[src/rtl/regfile_wb_arbiter.sv]
// Round-robin arbiter sharing the single regfile write port between the ALU
// and load writeback paths; registers the winning write and counts stalls.
module regfile_wb_arbiter #(
   parameter int WIDTH = 32,
   parameter int DEPTH = 32,
   parameter int CNT_W = 16,
   localparam int AW = $clog2(DEPTH)
) (
   input  logic             clk,
   input  logic             rst,
   input  logic             req0_valid,
   output logic             req0_ready,
   input  logic [AW-1:0]    req0_addr,
   input  logic [WIDTH-1:0] req0_data,
   input  logic             req1_valid,
   output logic             req1_ready,
   input  logic [AW-1:0]    req1_addr,
   input  logic [WIDTH-1:0] req1_data,
   output logic             we0,
   output logic [AW-1:0]    wr_addr0,
   output logic [WIDTH-1:0] wr_din0,
   output logic             last_grant,
   output logic [CNT_W-1:0] stall_cnt
);

   localparam logic [CNT_W-1:0] STALL_MAX = '1;

   logic grant0;
   logic grant1;
   logic stall;

   // On a tie the requester that did not win last time gets the port.
   always_comb begin
      grant0 = 1'b0;
      grant1 = 1'b0;
      if (rst) begin
         if (req0_valid && (!req1_valid || last_grant))
            grant0 = 1'b1;
         else if (req1_valid)
            grant1 = 1'b1;
      end
   end

   assign req0_ready = grant0;
   assign req1_ready = grant1;
   assign stall      = (req0_valid && !grant0) || (req1_valid && !grant1);

   always_ff @(posedge clk) begin
      if (!rst) begin
         we0        <= 1'b0;
         wr_addr0   <= '0;
         wr_din0    <= '0;
         last_grant <= 1'b1;
         stall_cnt  <= '0;
      end else begin
         we0 <= 1'b0;
         // x0 writes complete the handshake but never reach the regfile.
         if (grant0) begin
            we0        <= (req0_addr != '0);
            wr_addr0   <= req0_addr;
            wr_din0    <= req0_data;
            last_grant <= 1'b0;
         end else if (grant1) begin
            we0        <= (req1_addr != '0);
            wr_addr0   <= req1_addr;
            wr_din0    <= req1_data;
            last_grant <= 1'b1;
         end
         if (stall && (stall_cnt != STALL_MAX))
            stall_cnt <= stall_cnt + 1'b1;
      end
   end

endmodule

[config.mk]
export PLATFORM = ihp-sg13g2
export DESIGN_NAME = regfile_wb_arbiter
export DESIGN_NICKNAME = d
export VERILOG_FILES = /design/src/rtl/regfile_wb_arbiter.sv
export SDC_FILE = /design/constraint.sdc
export NUM_CORES = 1
export LEC_CHECK = 0
export BUFFER_PORTS_ARGS = -buffer_cell sg13g2_buf_2
export CAP_MARGIN = 30
export CORE_UTILIZATION = 47
export CTS_CLUSTER_DIAMETER = 30
export CTS_CLUSTER_SIZE = 7
export DETAILED_ROUTE_END_ITERATION = 8
export MAX_ROUTING_LAYER = Metal4
export PLACE_DENSITY_LB_ADDON = 0.15
export SLEW_MARGIN = 25
export SYNTH_ARGS = -nofsm -noshare
export SYNTH_HDL_FRONTEND = slang
export SYNTH_SLANG_ARGS = --single-unit
export TNS_END_PERCENT = 10
[constraint.sdc]
create_clock -name clk -period 1.2 [get_ports clk]
set_input_delay 0.18 -clock clk [delete_from_list [all_inputs] [get_ports clk]]
set_output_delay 0.18 -clock clk [all_outputs]
set_load 0.02 [all_outputs]
==> impl_results.md, run 1 <==
* N_taps at 0
* Fin Clk Skew at 0.008305 ns
* Share of cells above drive strength 1 at approximately 33%
* Routed vias at 2661
* Placed Instance Area at around 6800 sq um
* CTS buffer count at 9
* Row count at 26
* DRT iter0 DRCs at 140
* Slowest cell on the critical path: and4_2
* Fmax at 0.8896 GHz
* DR WL/cell at 23.44 um
* Power Density at 548.6 nW/um^2
* Final setup viols at 0
* Critical Path RT at 1.30 ns
* Slew @ Worst Pin at between 0.15 and 0.2 ns
* Worst-skew pair later-pin latency at 0.23 ns
* Post-route ant nets at 0
* Number of global-route vias before repair at 2931
* Crit Path Class: reg2reg
* Most common cell after layout, fill and taps aside: buf_2
* Clk root buf: buf_4
* Cells after Synth at 291
* Yosys warning total at 1
* Setup slack after layout at 0.07592 ns
* # Post-CTS Setup Buffers at 0
* Core box area at a little over 10000 sq um
* Initial antenna violation count at 0
* Synth unique cells at 32
* VDD IR max at 0.004080 V
* First drt pass iteration count at 4
* # DRC at 0
* CP arrival at 1.22 ns
* Total of max-cap violations at 0
* Slowest stage delay, CP at 0.23 ns
* CTS tree: built
* Total Routed Length at 11.86 mm
* RSZ-0062 raised after global routing: yes
* Setup TNS at 0 ns
* H-tree levels at 3
* CTS Hold Buffers Added at 0
* Mapped cell area at 5004 sq um
* Period minus WS final at between 1 and 1.5 ns
* Post-cts gate resize count at 0
* Register bit total from synthesis at between 50 and 60
* P&R area growth vs syn at 37.89%
* Average size of a mapped cell at 17.20 sq um
* Final cell count without fillers at 506
* Initial Utilization at 49.57%
* Die width at 138.2 um
* Critical Path End Type: register
* Max-fanout violation count at 0
* Pins over their slew limit at 0
* Total power at 3785 uW
* Max Buffers Root-to-Sink at 2
* Status: finished, final reports clean
* Inst Count DP at slightly below 500
* Hold Path Class: in2reg
* Crit path cell chain: and4_2, nand4_1, nor3_2, nand2_1, a221oi_1
* Leakage at ~0.23 uW
* Post-route design area at 6900 sq um
* Relative slew slack at 92.13%
* Seq/Total Area, Yosys at 53.85%
* DP Wirelength at 9.882 mm
* CP max FO at 5
* Pre-CTS setup slack at 0.03673 ns
* First-pass GRT wire length at ~18 mm
* Vias per std cell at 5.259
* Die area at 19100 sq um
* Final GP Congestion at 0.7107
* I/O Buffers at between 100 and 150
* GRT Residual Overflow at 0
* Tot GR Track Use at a little under an eighth
* Largest net degree at the start of global routing at 9
* # IOs at approximately 140
* Endpoints failing hold at 0
* Worst setup SP type: register
* Clock slew at reported path FFs at 0.05 ns
* Clock sink count at 55
* Number of inserted diodes at 0
* Tcrit/Tclk final at 93.67%
* Final Net Count at approximately 590
* Most frequent cells in the layout: 142 x buf_2, 55 x tiehi, 53 x dfrbpq_1, 40 x nand2_1, 39 x a21oi_1
* Die H at 138.2 um
cells by family after synthesis:
kind of cell / synth area share [%]
xor+xnor: 0.2901
other cells: 0.1451
buf+inv: 4.243
compound gates: 15.86
mux: 4.352
simple gates: 21.25
flops: 53.85
worst max-delay path: cells and delay by family, from the launching register on:
kind / cells / cell delay [ns]
AO/OA/AOI/OAI: 1 / 0.15
flip-flops: 1 / 0.22
AND/OR/NAND/NOR: 4 / 0.62
final timing paths:
path                         startpoint                         end  slack (ns)  cells after the start
max reg2reg  stall_cnt[11]$_SDFFE_PN0P_  stall_cnt[14]$_SDFFE_PN0P_        0.08                      5
min reg2reg     wr_din0[9]$_SDFFE_PN0P_     wr_din0[9]$_SDFFE_PN0P_        0.30                      2
max          stall_cnt[11]$_SDFFE_PN0P_  stall_cnt[14]$_SDFFE_PN0P_        0.08                      5
min                        req0_addr[2]    wr_addr0[2]$_SDFFE_PN0P_        0.13                      3
per-stage QoR:
stage | hold slack, ns | utilization, %
floorplan | 0.2858 | -
global placement | 0.2823 | 66.93
detailed placement | 0.2864 | 66.93
CTS | 0.1170 | 68.28
global route | 0.1113 | 68.35
finish | 0.1252 | 68.35
where the power goes:
group / switching, uW / internal (uW)
sequential: 34.0 / 2590
clock: 388 / 280
combinational: 266 / 229
flip-flops by register name, indices dropped and copies added (netlist names):
| signal | count |
|---|---|
| wr_addr0 | 5 |
| stall_cnt | 16 |
| last_grant | 1 |
| wr_din0 | 32 |
| we0 | 1 |
final cells by class:
cell class              count  area (sq um)
clock buffers               9         130.6
clock inverters             1         5.443
fillers                   528          3195
inverters                   4         21.77
multi-input cells         212          2090
flip-flops and latches     55          2698
tie cells                  55         399.2
repair buffers            170          1555
metal layers:
layer | global-route usage [%] | wire, um | vias up
Metal2 | 20.97 | 6243 | 1186
Metal5 | - | 0 | -
Metal4 | 0 | 144 | 0
Metal1 | - | - | 1447
Metal3 | 13.56 | 5475 | 28
cell usage after synthesis, drive strengths merged:
master / count / area share (%)
nor2b: 11 / 2.0
o21ai: 10 / 1.8
mux2: 12 / 4.4
or3: 3 / 0.80
nand3: 6 / 1.1
nand2: 40 / 5.8
nand2b: 5 / 0.91
a221oi: 1 / 0.29
nor4: 1 / 0.44
nor2: 18 / 2.7
or4: 2 / 0.58
and3: 7 / 1.8
xnor2: 1 / 0.29
dfrbpq: 55 / 54
inv: 4 / 0.44
a22oi: 27 / 5.9
tiehi: 1 / 0.15
and2: 8 / 1.5
and4: 2 / 0.62
a21o: 1 / 0.25
nor3: 14 / 2.7
a21oi: 41 / 7.7
buf: 19 / 3.8
nand4: 2 / 0.44
No activity file was read; power rests on OpenSTA's default activity.
==> inputs of run 2 (changes only) <==
--- a/config.mk
+++ b/config.mk
@@ -5,9 +5,10 @@
 export SDC_FILE = /design/constraint.sdc
 export NUM_CORES = 1
 export LEC_CHECK = 0
+export ABC_CLOCK_PERIOD_IN_PS = 1200
 export BUFFER_PORTS_ARGS = -buffer_cell sg13g2_buf_2
 export CAP_MARGIN = 30
-export CORE_UTILIZATION = 47
+export CORE_UTILIZATION = 49
 export CTS_CLUSTER_DIAMETER = 30
 export CTS_CLUSTER_SIZE = 7
 export DETAILED_ROUTE_END_ITERATION = 8
==> run 2 against run 1 <==
Against the previous run:
- critical path depth unchanged
- combinational power about the same
- total power decreased by 0.29%
- design area increased by 0.53%
- flip-flop and latch count unchanged
- count of clock-buffer cells in the layout unchanged
- worst hold slack got worse by 0.00090 ns
- register-to-register slack about the same
- first-iteration DRC count decreased by 20%
- final cell count increased by 1.2%
- die area decreased by 3.1%
- critical endpoint is now req1_ready
==> impl_results.md, run 2 (synthesis results as in run 1) <==
* Status: finished, final reports clean
* R2R Path End: stall_cnt[14]$_SDFFE_PN0P_
* Placed Instance Area at 6757 sq um (unchanged)
* Number of global-route vias before repair at 2783 (-5.0%)
* GRT Residual Overflow at 0 (unchanged)
* Max reg flops at 32 (unchanged)
* First drt pass iteration count at 5 (+1)
* Fin Clk Skew at 0.004024 ns (-0.004281 ns)
* Worst setup endpoint: req1_ready
* Sw Ratio at 17.97% (-0.20 points)
* CP startpoint: last_grant$_SDFFE_PN1P_
* Pint at 3096 uW (about the same)
* Die H at 136.1 um (-1.5%)
* Row count at 26 (unchanged)
* # IOs at 135 (unchanged)
* Vias per std cell at 5.242 (-0.32%)
* Endpoints failing hold at 0 (unchanged)
* Area of the multi-input gates at 2101 sq um (+0.52%)
* Fmax at 0.8855 GHz (-0.47%)
* Share of cells above drive strength 1 at 33.01% (+0.40 points)
* Top reg by flops: wr_din0
* Setup TNS at 0 ns (unchanged)
* Post-route design area at 6936 sq um (+0.53%)
* Post-route ant nets at 0 (unchanged)
* I/O Buffers at 134 (unchanged)
* CTS buffer count at 9 (unchanged)
* Sequential Area at 2696 sq um (about the same)
* Total of max-cap violations at 0 (unchanged)
* Slew @ Worst Pin at 0.1885 ns (-0.008904 ns)
* Initial antenna violation count at 0 (unchanged)
* DRT iter0 DRCs at 112 (-20%)
* Total power at 3775 uW (-0.29%)
* Pins over their slew limit at 0 (unchanged)
* Most common cell after layout, fill and taps aside: buf_2
* Biggest regs: wr_din0 x32, stall_cnt x16, wr_addr0 x5
* Clk root buf: buf_4
* Die width at 136.1 um (-1.5%)
* Clock power frac at 17.5% (about the same)
* Initial Utilization at 50.75% (+1.2 points)
* Reg-to-reg setup timing slack at 0.08 ns (about the same)
* RSZ-0062 raised after global routing: yes
* CP arrival at 0.95 ns (-0.27 ns)
* N_taps at 0 (unchanged)
* Largest net degree at the start of global routing at 9 (unchanged)
* Clock sink count at 55 (unchanged)
* R2R Path Start: stall_cnt[11]$_SDFFE_PN0P_
* # DRC at 0 (unchanged)
* Final setup viols at 0 (unchanged)
* Flop pwr share at 69.5% (+0.2 points)
* GRT Metal4 Usage at 0% (unchanged)
* Metal4 Wirelength at 184 um (+28%)
* Pre-CTS setup slack at 0.05069 ns (+0.01396 ns)
* Most frequent cells in the layout: 146 x buf_2, 55 x tiehi, 54 x dfrbpq_1, 40 x nand2_1, 39 x a21oi_1
* Die area at 18510 sq um (-3.1%)
* Metal2 GRT Util at 22.33% (+1.4 points)
* Max-fanout violation count at 0 (unchanged)
* Crit Path Class: reg2out
* Final Net Count at 591 (+1.0%)
* Critical Path End Type: output pin
* Critical Path RT at 1.02 ns (-0.28 ns)
* DR WL/cell at 23.08 um (-1.5%)
* Metal3 usage at 12.96% (-0.60 points)
* Core box area at 9859 sq um (-2.3%)
* Power Density at 544.2 nW/um^2 (-0.81%)
* H-tree levels at 3 (unchanged)
* Comb power frac at 13.0% (about the same)
* Worst-skew pair later-pin latency at 0.23 ns (about the same)
* Net Switching at 678.1 uW (-1.4%)
* WL Metal2 at 6.652 mm (+6.6%)
* Final GP Congestion at 0.6320 (-11%)
* Tcrit/Tclk final at 94.11% (+0.44 points)
* Relative slew slack at 92.48% (+0.36 points)
* VDD IR max at 0.007093 V (+74%)
* CTS tree: built
* P&R area growth vs syn at 38.61%
* Top Usage Layer GRT: Metal2
* Clock slew at reported path FFs at 0.05 ns (about the same)
* Leakage at 0.2155 uW (-8.0%)
* CP max FO at 8 (+3)
* Hold Path Class: in2reg
* Setup slack after layout at 0.07063 ns (-0.005289 ns)
* Number of fill cells in the layout at 511 (-3.2%)
* Metal3 wire len at 4.981 mm (-9.0%)
* Period minus WS final at 1.129 ns (+0.005289 ns)
* Max Buffers Root-to-Sink at 2 (unchanged)
* Worst setup SP type: register
* Number of inserted diodes at 0 (unchanged)
* Tot GR Track Use at 11.87% (+0.16 points)
* Routed vias at 2684 (+0.86%)
* First-pass GRT wire length at 17.81 mm (-2.4%)
* Total Routed Length at 11.82 mm (-0.38%)
* Worst Reg-to-Reg Cells at 5 (unchanged)
* DP Wirelength at 9.903 mm (+0.22%)
[run 2: repair_timing]
item | CTS | global route
setup buffers | 0 | 4
endpoints found under the setup margin | 1 | 4
resized for setup | 1 | 3
pin swaps | 0 | 5
hold buffers | 0 | 0
[run 2: final cells by class]
| type | instances | area share (%) |
|---|---|---|
| repair buffers | 176 | 22.81 |
| flip-flops and latches | 55 | 38.87 |
| multi-input cells | 212 | 30.29 |
| clock inverters | 1 | 0.07847 |
| inverters | 4 | 0.3139 |
| tie cells | 55 | 5.755 |
| clock buffers | 9 | 1.883 |
[run 2: critical path, cell delays in order, from the launching register on]
cell	delay, ns
dfrbpq_1	0.21
nand2_1	0.06
and2_2	0.16
buf_1	0.09
and2_1	0.10
buf_2	0.11
[run 2: power groups by stage]
| stage | Clock, uW | Sequential (uW) | Combinational, uW |
|---|---|---|---|
| after floorplan | 0 | 2710 | 203 |
| after global placement | 0 | 2650 | 481 |
| after detailed placement | 0 | 2660 | 489 |
| after CTS | 680 | 2620 | 491 |
| after global routing | 755 | 2630 | 540 |
| final | 660 | 2620 | 492 |
[run 2: worst min path at each step]
stage                             startpoint                  endpoint  slack (ns)  cells past startpoint
floorplan                       req0_addr[1]  wr_addr0[1]$_SDFFE_PN0P_        0.29                      2
global placement    wr_din0[19]$_SDFFE_PN0P_  wr_din0[19]$_SDFFE_PN0P_        0.28                      2
detailed placement  wr_din0[20]$_SDFFE_PN0P_  wr_din0[20]$_SDFFE_PN0P_        0.29                      2
CTS                             req0_data[1]   wr_din0[1]$_SDFFE_PN0P_        0.12                      3
global route                    req0_data[1]   wr_din0[1]$_SDFFE_PN0P_        0.10                      3
finish                          req0_data[1]   wr_din0[1]$_SDFFE_PN0P_        0.12                      3
[run 2: per-layer routing]
layer | up-vias | part of all wire (%)
Metal1 | 1464 | -
Metal2 | 1180 | 56
Metal3 | 40 | 42
Metal4 | 0 | 1.6
Metal5 | - | 0
[run 2: stage by stage]
stage                     hold WS, ns  utilization, %  cells
after floorplan                0.2858               -    345
after global placement         0.2826           68.53    498
after detailed placement       0.2864           68.53    498
after CTS                      0.1162           69.93    508
after global routing           0.1011           70.35    512
final                          0.1243           70.35    512
